<file path="src/rtl/alu_result_stage.sv">
// EX/MEM boundary register behind the 16-bit ALU. Captures the ALU result
// and instruction controls, holds the architectural Z/N flags, resolves
// conditional branches, squashes wrong-path slots after a taken branch and
// keeps a saturating count of retired instructions.
module alu_result_stage #(
  parameter int WIDTH      = 16,
  parameter int REG_ADDR_W = 3,
  parameter int KILL_SLOTS = 1
) (
  input  logic                  EN,
  input  logic                  rst_n,
  input  logic                  ex_valid,
  input  logic [WIDTH-1:0]      ex_result,
  input  logic                  ex_zero,
  input  logic                  ex_negative,
  input  logic [REG_ADDR_W-1:0] ex_rd,
  input  logic                  ex_reg_write,
  input  logic                  ex_mem_read,
  input  logic                  ex_mem_write,
  input  logic [WIDTH-1:0]      ex_store_data,
  input  logic                  ex_set_flags,
  input  logic                  ex_branch,
  input  logic [1:0]            ex_branch_cond,
  input  logic [WIDTH-1:0]      ex_branch_target,
  input  logic                  stall,
  input  logic                  flush,
  output logic                  mem_valid,
  output logic                  mem_reg_write,
  output logic                  mem_mem_read,
  output logic                  mem_mem_write,
  output logic [WIDTH-1:0]      mem_result,
  output logic [WIDTH-1:0]      mem_store_data,
  output logic [REG_ADDR_W-1:0] mem_rd,
  output logic                  flag_z,
  output logic                  flag_n,
  output logic                  branch_taken,
  output logic [WIDTH-1:0]      branch_target,
  output logic [15:0]           retired_count
);

  localparam logic [1:0] KILL_INIT = 2'(KILL_SLOTS);

  logic                  r_valid;
  logic                  r_reg_write;
  logic                  r_mem_read;
  logic                  r_mem_write;
  logic [WIDTH-1:0]      r_result;
  logic [WIDTH-1:0]      r_store_data;
  logic [REG_ADDR_W-1:0] r_rd;
  logic                  r_flag_z;
  logic                  r_flag_n;
  logic                  r_branch_taken;
  logic [WIDTH-1:0]      r_branch_target;
  logic [15:0]           r_retired;
  logic [1:0]            r_kill_cnt;

  logic w_cond;
  logic w_accept;
  logic w_taken;

  // Branch condition from the incoming ALU flags, plus accept/taken qualifiers
  always_comb begin
    w_cond = 1'b0;
    unique case (ex_branch_cond)
      2'b00:   w_cond = ex_zero;
      2'b01:   w_cond = !ex_zero;
      2'b10:   w_cond = ex_negative;
      2'b11:   w_cond = !ex_zero && !ex_negative;
      default: w_cond = 1'b0;
    endcase
    w_accept = ex_valid && (r_kill_cnt == 2'd0);
    w_taken  = w_accept && ex_branch && w_cond;
  end

  // Stage register: reset > flush > stall > load
  always_ff @(posedge EN or negedge rst_n) begin
    if (!rst_n) begin
      r_valid         <= 1'b0;
      r_reg_write     <= 1'b0;
      r_mem_read      <= 1'b0;
      r_mem_write     <= 1'b0;
      r_result        <= '0;
      r_store_data    <= '0;
      r_rd            <= '0;
      r_flag_z        <= 1'b0;
      r_flag_n        <= 1'b0;
      r_branch_taken  <= 1'b0;
      r_branch_target <= '0;
      r_retired       <= '0;
      r_kill_cnt      <= 2'd0;
    end else if (flush) begin
      r_valid        <= 1'b0;
      r_reg_write    <= 1'b0;
      r_mem_read     <= 1'b0;
      r_mem_write    <= 1'b0;
      r_branch_taken <= 1'b0;
      r_kill_cnt     <= 2'd0;
    end else if (stall) begin
      // Drop the pulse so a taken branch is reported exactly once
      r_branch_taken <= 1'b0;
    end else begin
      r_result     <= ex_result;
      r_store_data <= ex_store_data;
      r_rd         <= ex_rd;
      r_valid      <= w_accept;
      r_reg_write  <= ex_reg_write && w_accept;
      r_mem_read   <= ex_mem_read && w_accept;
      r_mem_write  <= ex_mem_write && w_accept;
      if (w_accept && ex_set_flags) begin
        r_flag_z <= ex_zero;
        r_flag_n <= ex_negative;
      end
      r_branch_taken <= w_taken;
      if (w_taken) begin
        r_branch_target <= ex_branch_target;
      end
      if (w_taken) begin
        r_kill_cnt <= KILL_INIT;
      end else if (r_kill_cnt != 2'd0) begin
        r_kill_cnt <= r_kill_cnt - 2'd1;
      end else begin
        r_kill_cnt <= 2'd0;
      end
      if (w_accept && (r_retired != '1)) begin
        r_retired <= r_retired + 16'd1;
      end
    end
  end

  // Registered state drives the outputs directly
  always_comb begin
    mem_valid      = r_valid;
    mem_reg_write  = r_reg_write;
    mem_mem_read   = r_mem_read;
    mem_mem_write  = r_mem_write;
    mem_result     = r_result;
    mem_store_data = r_store_data;
    mem_rd         = r_rd;
    flag_z         = r_flag_z;
    flag_n         = r_flag_n;
    branch_taken   = r_branch_taken;
    branch_target  = r_branch_target;
    retired_count  = r_retired;
  end

endmodule

</file>
<file path="config.mk">
export PLATFORM = asap7
export DESIGN_NAME = alu_result_stage
export DESIGN_NICKNAME = d
export VERILOG_FILES = /design/src/rtl/alu_result_stage.sv
export SDC_FILE = /design/constraint.sdc
export NUM_CORES = 1
export LEC_CHECK = 0
export ABC_AREA = 1
export CORE_ASPECT_RATIO = 1.4
export CORE_UTILIZATION = 40
export CORNER = TC
export DETAILED_ROUTE_END_ITERATION = 6
export DONT_BUFFER_PORTS = 1
export PLACE_DENSITY_LB_ADDON = 0.08
export SYNTH_ARGS = -nofsm -noshare
export SYNTH_HDL_FRONTEND = slang
export SYNTH_SLANG_ARGS = --single-unit
</file>
<file path="constraint.sdc">
# times in ps, capacitances in fF
create_clock -name EN -period 283 [get_ports EN]
set_input_delay 42.45 -clock EN [delete_from_list [all_inputs] [get_ports EN]]
set_output_delay 42.45 -clock EN [all_outputs]
set_load 0.5 [all_outputs]
</file>
==> summary.txt, run 1 <==
# setup viols final: 0
Area leader, netlist: DFFASRHQNx1
Post-DP HPWL: 738 um
Ys Warns: 1
Overall Power: 793 uW
Cell-internal power: 527 uW
Rel. slew slack: 39.8%
Avg Cell Area, Syn: 0.145 um2
Grt ovf: 0
Worst hold slack: -2.32 ps
# clock sinks: 76
Synth Instances: 369
Pre-Repair DR Iteration Count: 3
Worst setup margin: 6.51 ps
Gr usage total: 7.26%
# diodes: 0
Seq/Total Area, Yosys: 53.7%
FF-to-FF setup slack: 7 ps
First-pass GRT wire length: 1740 um
Die H: 15.7 um
Combinational Power Share: 26.9%
Total number of vias: 3721
Crit Path Class: reg -> reg
Largest net degree at the start of global routing: 77
Io pins: 139
Fmax: 3.62 GHz
Peak supply drop: 2.90 mV
Power Density: 11200 nW/um2
Site Rows: 50
Sw Ratio: 33.6%
Vias in the first global route: 3754
Leakage dissipation: 0.0454 uW
PortBufs: 0
Post-Synthesis Cell Area: 53.6 um2
Worst Hold Class: in -> async
CP Capture Type: flip-flop
Largest family of logic cells by synthesized area: simple AND/OR/NAND/NOR gates
Register-to-Register Path Depth: 8
Synth area leaders: DFFASRHQNx1, NOR2x1, INVx1, AO21x1, AOI21x1
WP data arrival: 326 ps
Detail Route Antenna Nets: 0
Final worst-path cycle share: 97.7%
TritonCTS Buffers: 9
Post-synthesis compound-gate area fraction: 15.4%
Area growth syn-to-layout: 31.6%
Initial Utilization: 40.9%
Adder-cell share of the synthesized area: 0%
Vias/cell: 5.49
Htree depth: 3
Synth top area share: 53.7%
Worst-Margin Slew: 193 ps
Max-slew violation count: 0
Worst reg2reg path endpoint: branch_target[0]
XOR/XNOR share of the synthesized area: 2.42%
Tmin final: 276 ps
Final nets: 638
Power share of the sequential group: 46.3%
Core ar.: 131 um2
Total wire length: 1080 um
Clock insertion delay at the later pin of the skew report: 63 ps
Violated checks: negative hold slack
Sw Pwr: 267 uW
DRC Markers: 0
Routed wire per std cell: 1.59 um
Die width: 11.8 um
Synthesis-stage register bit count: 76
Clock Power Share: 26.8%
Dpl ws: 8.99 ps
Root buffer cell: BUFx4
Synth cell types: 26
Clock buffer depth: 2
Max-cap violations: 0
Crit path required time: 332 ps
DRT iter0 DRCs: 99
Die area: 185 um2
Hold Fails Final Rpt: 1
Simple-gate share of the synthesized area: 19.5%
Type of origin of the critical path: flip-flop
Layout cell share with drive strength beyond 1: 30.1%
Status: finished, violations left
TritonCTS clock tree: built
CP max stage delay: 69 ps
CP Max Fanout: 33
Fillers: 720
Worst flop-to-flop path startpoint: r_kill_cnt[1]
Gp weighted congestion: 0.551
CP cell instances: AND3x2, AND2x4, AND2x2, NAND2x2, BUFx10, NOR2x1, AOI21x1, BUFx2
Worst-path clk slew: 25 ps
End-of-flow core utilization: 53.8%
Crit-path slowest cell: DFFASRHQNx1
Worst Skew: 3.73 ps
[final cells by class]
type	instances	area, um2	share of cell area [%]
Clock buffer	12	1.37	1.94
Tie cell	76	3.32	4.71
Clock inverter	4	0.379	0.537
Multi-Input combinational cell	195	20.0	28.4
Tap cell	100	2.92	4.13
Timing Repair Buffer	131	10.1	14.3
Sequential cell	76	28.8	40.8
Inverter	84	3.67	5.21
[flip-flops by register name, indices dropped and copies added, names as in the netlist]
name	flops
branch_target	16
mem_result	16
mem_store_data	16
retired_count	16
mem_rd	3
r_kill_cnt	2
branch_taken	1
flag_n	1
flag_z	1
mem_mem_read	1
mem_mem_write	1
mem_reg_write	1
mem_valid	1
[Yosys cell counts]
master / instances
NAND2x1: 14
BUFx6f: 1
AO21x1: 40
NOR2x2: 5
BUFx3: 4
AND2x4: 2
OAI21x1: 9
AO22x1: 1
NOR2x1: 70
NAND2x2: 2
INVx1: 84
DFFASRHQNx1: 76
AND3x1: 5
OA211x2: 1
AND2x2: 5
XOR2x2: 7
BUFx2: 8
NAND3x2: 1
AO32x1: 3
NOR3x2: 1
AO31x2: 1
AOI21x1: 24
NAND3x1: 2
TIEHIx1: 1
XOR2x1: 1
OA21x2: 1
[power by group through the flow]
| stage | combinational, uW | clock, uW | sequential, uW |
|---|---|---|---|
| final | 213 | 213 | 367 |
| after global routing | 228 | 225 | 371 |
| after CTS | 210 | 217 | 368 |
| after detailed placement | 160 | 0 | 376 |
| after global placement | 159 | 0 | 375 |
| after floorplan | 130 | 0 | 378 |
[worst max-delay path: cells and delay by family (launching register included)]
family	cells	cell delay [ps]
AO/OA/AOI/OAI	1	15
buffers and inverters	2	52
flip-flops	1	69
AND/OR/NAND/NOR	5	114
[cell families after synthesis]
family,Yosys count
DFF,76
xor gates and xnor gates,8
buffers and inverters,97
other,1
and+or+nand+nor,107
AOI/OAI and AO/OA,80
[per-stage QoR]
stage / TNS, ps / area, um2 / std cells
after global routing: -4.33 / 70.6 / 678
after global placement: 0 / 59.5 / 538
after CTS: 0 / 69.5 / 666
after detailed placement: 0 / 59.5 / 538
after floorplan: 0 / 56.9 / 444
final: 0 / 70.6 / 678
[worst max-delay path by stage]
stage	from	end	slack, ps	cells past startpoint
after global placement	retired_count[0]	retired_count[14]	9	7
after floorplan	retired_count[1]	retired_count[8]	12	7
final	r_kill_cnt[1]	branch_target[0]	7	8
after CTS	r_kill_cnt[1]	branch_target[8]	3	8
after detailed placement	retired_count[0]	retired_count[14]	9	7
after global routing	r_kill_cnt[1]	branch_target[0]	-2	8
[metal layers]
metal  wire length [um]  track usage, %  up-vias
M7                    0               0        -
M6                    0               0        0
M5                   75            3.55        0
M4                  128            3.73       85
M3                  514            14.0      200
M2                  358            14.7     1998
M1                    -               -     1438
[cells in the final DEF, fill, tap and decap left out]
cell type	count
BUFx2	118
INVx1	84
DFFASRHQNx1	76
TIEHIx1	76
NOR2x1	70
AO21x1	40
AOI21x1	24
NAND2x1	14
BUFx3	10
OAI21x1	9
BUFx4	9
XOR2x2	7
AND2x2	5
NOR2x2	5
AND3x1	4
AO32x1	3
INVx4	3
AND2x4	2
NAND2x2	2
NAND3x1	2
BUFx10	2
BUFx8	2
BUFx6f	2
OA21x2	1
AND3x2	1
NAND3x2	1
NOR3x2	1
AO31x2	1
XOR2x1	1
AO22x1	1
OA211x2	1
INVx6	1
[timing repair]
item / in CTS / in global routing
setup endpoints to repair: 0 / 7
setup buffers: 0 / 6
endpoints found under the hold margin: 134 / 6
hold buffers: 112 / 6
Power figures use the tool's default switching activity.
==> inputs of run 2 (changes only) <==
--- a/config.mk
+++ b/config.mk
@@ -6,11 +6,11 @@
 export NUM_CORES = 1
 export LEC_CHECK = 0
 export ABC_AREA = 1
+export BUFFER_PORTS_ARGS = -buffer_cell BUFx2_ASAP7_75t_R
 export CORE_ASPECT_RATIO = 1.4
 export CORE_UTILIZATION = 40
 export CORNER = TC
 export DETAILED_ROUTE_END_ITERATION = 6
-export DONT_BUFFER_PORTS = 1
 export PLACE_DENSITY_LB_ADDON = 0.08
 export SYNTH_ARGS = -nofsm -noshare
 export SYNTH_HDL_FRONTEND = slang
==> summary.txt, run 2 (same netlist as run 1, synthesis figures left out) <==
Site Rows: 50
Violated checks: negative hold slack
CP max stage delay: 74 ps
RSZ-0062 raised after global routing: no
Area growth syn-to-layout: 41.1%
DRC Markers: 0
Total number of vias: 3958
Clock buffer depth: 2
Crit Path Class: reg -> reg
Max-cap violations: 0
Worst Skew: 3.93 ps
Pre-Repair DR Iteration Count: 3
TritonCTS clock tree: built
First-pass GRT wire length: 1800 um
Overall Power: 813 uW
Routed wire per std cell: 1.42 um
Most frequent cells in the layout: BUFx2, INVx1, DFFASRHQNx1, TIEHIx1, NOR2x1
Largest net degree at the start of global routing: 77
WP depth: 7
Type of origin of the critical path: flip-flop
Root buffer cell: BUFx4
Post-CTS Setup Inserts: 0
Vias in the first global route: 4081
Commonest non-fill, non-tap cell in the layout: BUFx2
Register-to-Register Path Depth: 7
Post-DP HPWL: 809 um
CP Max Fanout: 12
Rel. slew slack: 51.0%
# resized after CTS: 0
Peak supply drop: 3.30 mV
Worst Hold Class: in -> async
Vias/cell: 5.26
CP cell instances: NOR2x2, NAND3x2, NOR3x2, AOI21x1, BUFx3, NAND2x1, OAI21x1
CP Capture Type: flip-flop
Grt ovf: 0
Worst hold slack: -3.29 ps
CP delay by family, top: simple AND/OR/NAND/NOR gates
Core ar.: 131 um2
Detail Route Antenna Nets: 0
Io pins: 139
DRT iter0 DRCs: 65
# setup viols final: 0
Final nets: 712
Leakage dissipation: 0.0504 uW
Status: finished, violations left
Buffers & Inverters on Critical Path: 1
Initial Utilization: 40.9%
Die H: 15.7 um
PortBufs: 138
Final worst-path cycle share: 94.6%
Htree depth: 3
Crit-path slowest cell: DFFASRHQNx1
TritonCTS Buffers: 9
Tmin final: 268 ps
Cell area after layout: 75.7 um2
Total Negative Setup Slacks: 0 ps
Crit path required time: 328 ps
Power Density: 10700 nW/um2
Worst-Margin Slew: 157 ps
Clock insertion delay at the later pin of the skew report: 63 ps
Gr usage total: 7.40%
Max-slew violation count: 0
Placed cell area: 70.1 um2
Layout cell share with drive strength beyond 1: 37.9%
WP data arrival: 313 ps
# diodes: 0
End-of-flow core utilization: 57.7%
Fmax: 3.73 GHz
# clock sinks: 76
Hold Fails Final Rpt: 1
Total wire length: 1070 um
Worst-path clk slew: 25 ps
Gp weighted congestion: 0.551
Die area: 185 um2
Die width: 11.8 um
## run 2: cell count changes in the layout (fill, tap and decap cells not counted), sizes merged
cell  change
BUF      +73
INV       +1
## run 2: cell type report
cell class                      count  area (um2)
Inverter                           84        3.67
Clock buffer                       11        1.17
Tie cell                           76        3.32
Sequential cell                    76        28.8
Tap cell                          100        2.92
Timing Repair Buffer              205        15.3
Fill cell                         728        55.6
Multi-Input combinational cell    195        20.0
Clock inverter                      5       0.437
## run 2: per-layer routing
| layer | vias to the layer above | global-route usage, % | routed length [um] |
|---|---|---|---|
| M1 | 1586 | - | - |
| M2 | 2077 | 14.5 | 359 |
| M3 | 216 | 15.5 | 525 |
| M4 | 79 | 3.38 | 126 |
| M5 | 0 | 2.84 | 60 |
| M6 | 0 | 0 | 0 |
| M7 | - | 0 | 0 |
## run 2: worst paths after layout
check	slack, ps	startpoint	endpoint
min in group EN	10	ex_set_flags	flag_n
max in group asynchronous	233	rst_n	branch_target[8]
max	15	retired_count[0]	retired_count[4]
min	-3	rst_n	mem_store_data[10]
min reg2reg	57	branch_target[4]	branch_target[4]
max reg2reg	15	retired_count[0]	retired_count[4]
## run 2: what timing repair did
| action | in CTS | in global routing |
|---|---|---|
| endpoints found under the setup margin | 0 | 0 |
| hold buffers | 54 | 0 |
| endpoints found under the hold margin | 54 | 0 |
## run 2: report_power, final
group	internal, uW	total [uW]	switching, uW
clock network	81.1	197	116
registers	323	366	43.2
logic	135	249	114
total	540	813	273
## run 2: metrics by stage
step / instances / hold slack, ps / worst slack [ps]
floorplan: 444 / 21.3 / 12.5
global placement: 682 / 57.2 / 15.5
detailed placement: 682 / 57.5 / 10.8
CTS: 752 / 2.93 / 14.1
global route: 752 / 0.815 / 1.77
finish: 752 / -3.29 / 15.3
==> inputs of run 3 (changes only) <==
==> constraint.sdc (replaced) <==
# times in ps, capacitances in fF
create_clock -name EN -period 340 [get_ports EN]
set_input_delay 51 -clock EN [delete_from_list [all_inputs] [get_ports EN]]
set_output_delay 51 -clock EN [all_outputs]
set_load 0.5 [all_outputs]
==> summary.txt, run 3 (same netlist as run 1, synthesis figures left out) <==
Fillers: 742
Leakage dissipation: 0.0458 uW
Area growth syn-to-layout: 32.8%
TritonCTS clock tree: built
Routed wire per std cell: 1.57 um
Final nets: 652
Die width: 11.8 um
Hold Startpoint: ex_branch_target[3]
M4 WL: 111 um
WL M3: 523 um
Layout cell share with drive strength beyond 1: 31.5%
# clock sinks: 76
# diodes: 0
Type of origin of the critical path: flip-flop
Worst Setup SP: retired_count[1]
Root buffer cell: BUFx4
Fmax: 3.51 GHz
Io pins: 139
CP Max Fanout: 7
Initial Utilization: 40.9%
Die area: 185 um2
End-of-flow core utilization: 54.3%
Worst flop-to-flop path startpoint: retired_count[1]
DRC Markers: 0
Commonest non-fill, non-tap cell in the layout: BUFx2
Gp weighted congestion: 0.551
Pre-Repair DR Iteration Count: 3
Worst-Margin Slew: 245 ps
RSZ-0062 raised after global routing: no
Max-cap violations: 0
Clock insertion delay at the later pin of the skew report: 62 ps
Total Negative Setup Slacks: 0 ps
Largest net degree at the start of global routing: 77
Peak supply drop: 3.12 mV
Vias in the first global route: 3758
Total number of vias: 3796
Site Rows: 50
Clock buffer depth: 2
# setup viols final: 0
Max-slew violation count: 0
Crit Path Class: reg -> reg
Tmin final: 285 ps
Detail Route Antenna Nets: 0
Total wire length: 1090 um
Post-CTS Setup Inserts: 0
Core ar.: 131 um2
Final worst-path cycle share: 83.7%
Die H: 15.7 um
Worst Skew: 3.13 ps
Wire length on M2: 382 um
Rel. slew slack: 23.3%
First-pass GRT wire length: 1740 um
TritonCTS Buffers: 9
Worst Hold Class: in -> reg
Worst-path clk slew: 27 ps
Vias/cell: 5.49
# resized after CTS: 0
Post-CTS Hold Buffers: 0
WP data arrival: 330 ps
Htree depth: 3
Status: completed
CP Capture Type: flip-flop
Most frequent cells in the layout: BUFx2, INVx1, DFFASRHQNx1, TIEHIx1, NOR2x1
Grt ovf: 0
PortBufs: 138
DRT iter0 DRCs: 53
Gr usage total: 7.29%
Power Density: 9500 nW/um2
Post-DP HPWL: 829 um
Crit path required time: 385 ps
Hold Fails Final Rpt: 0
[run 3: cell types whose count changed in the layout (fill, tap and decap cells not counted)]
cell and delta:
BUFx2 -53, BUFx3 -5, BUFx10 +3, INVx4 -3
BUFx6f -2, BUFx8 -1
[run 3: layout make-up]
cell class / count / area, um2 / area share [%]
Tap cell: 100 / 2.92 / 4.09
Clock buffer: 13 / 1.60 / 2.25
Timing Repair Buffer: 145 / 10.7 / 15.0
Clock inverter: 2 / 0.175 / 0.246
Sequential cell: 76 / 28.8 / 40.4
Tie cell: 76 / 3.32 / 4.67
Multi-Input combinational cell: 195 / 20.0 / 28.1
Inverter: 84 / 3.67 / 5.16
[run 3: per-stage QoR]
step                      worst slack, ps  instances  hold slack, ps  instance area, um2  power [uW]
after floorplan                      69.5        444            29.8                56.9         422
after global placement               61.4        675            56.7                69.4         500
after detailed placement             56.3        675            55.8                69.4         503
after CTS                            53.8        690            3.02                71.2         682
after global routing                 46.0        691           0.241                71.2         703
final                                55.5        691            2.04                71.2         677
[run 3: metal layers]
metal  global-route usage, %  part of all wire [%]  up-vias
M1                         -                     -     1465
M2                      15.3                    35     2033
M3                      14.5                    48      220
M4                      2.72                    10       78
M5                      3.37                   6.3        0
M6                         0                     0        0
M7                         0                     0        -
[run 3: final timing paths]
check | endpoint | slack (ps) | cells after the start
setup / recovery | retired_count[14] | 55 | 7
hold / removal | branch_target[3] | 2 | 3
setup reg to reg | retired_count[14] | 55 | 7
hold reg to reg | branch_target[11] | 57 | 1
max in group asynchronous | r_kill_cnt[1] | 285 | 2
min in group asynchronous | mem_store_data[8] | 11 | 2
[run 3: power breakdown]
group	total (uW)	internal, uW	switching [uW]
clock	183	90.3	92.5
combinational	181	97.4	83.7
sequential	313	269	43.5
[run 3: critical path, stage by stage, from the launching register on]
cell and delay [ps]:
DFFASRHQNx1 83, NOR2x2 32, NAND3x2 29, NOR2x2 33, NAND2x2 16, OAI21x1 34, NOR2x1 24, NOR2x1 14
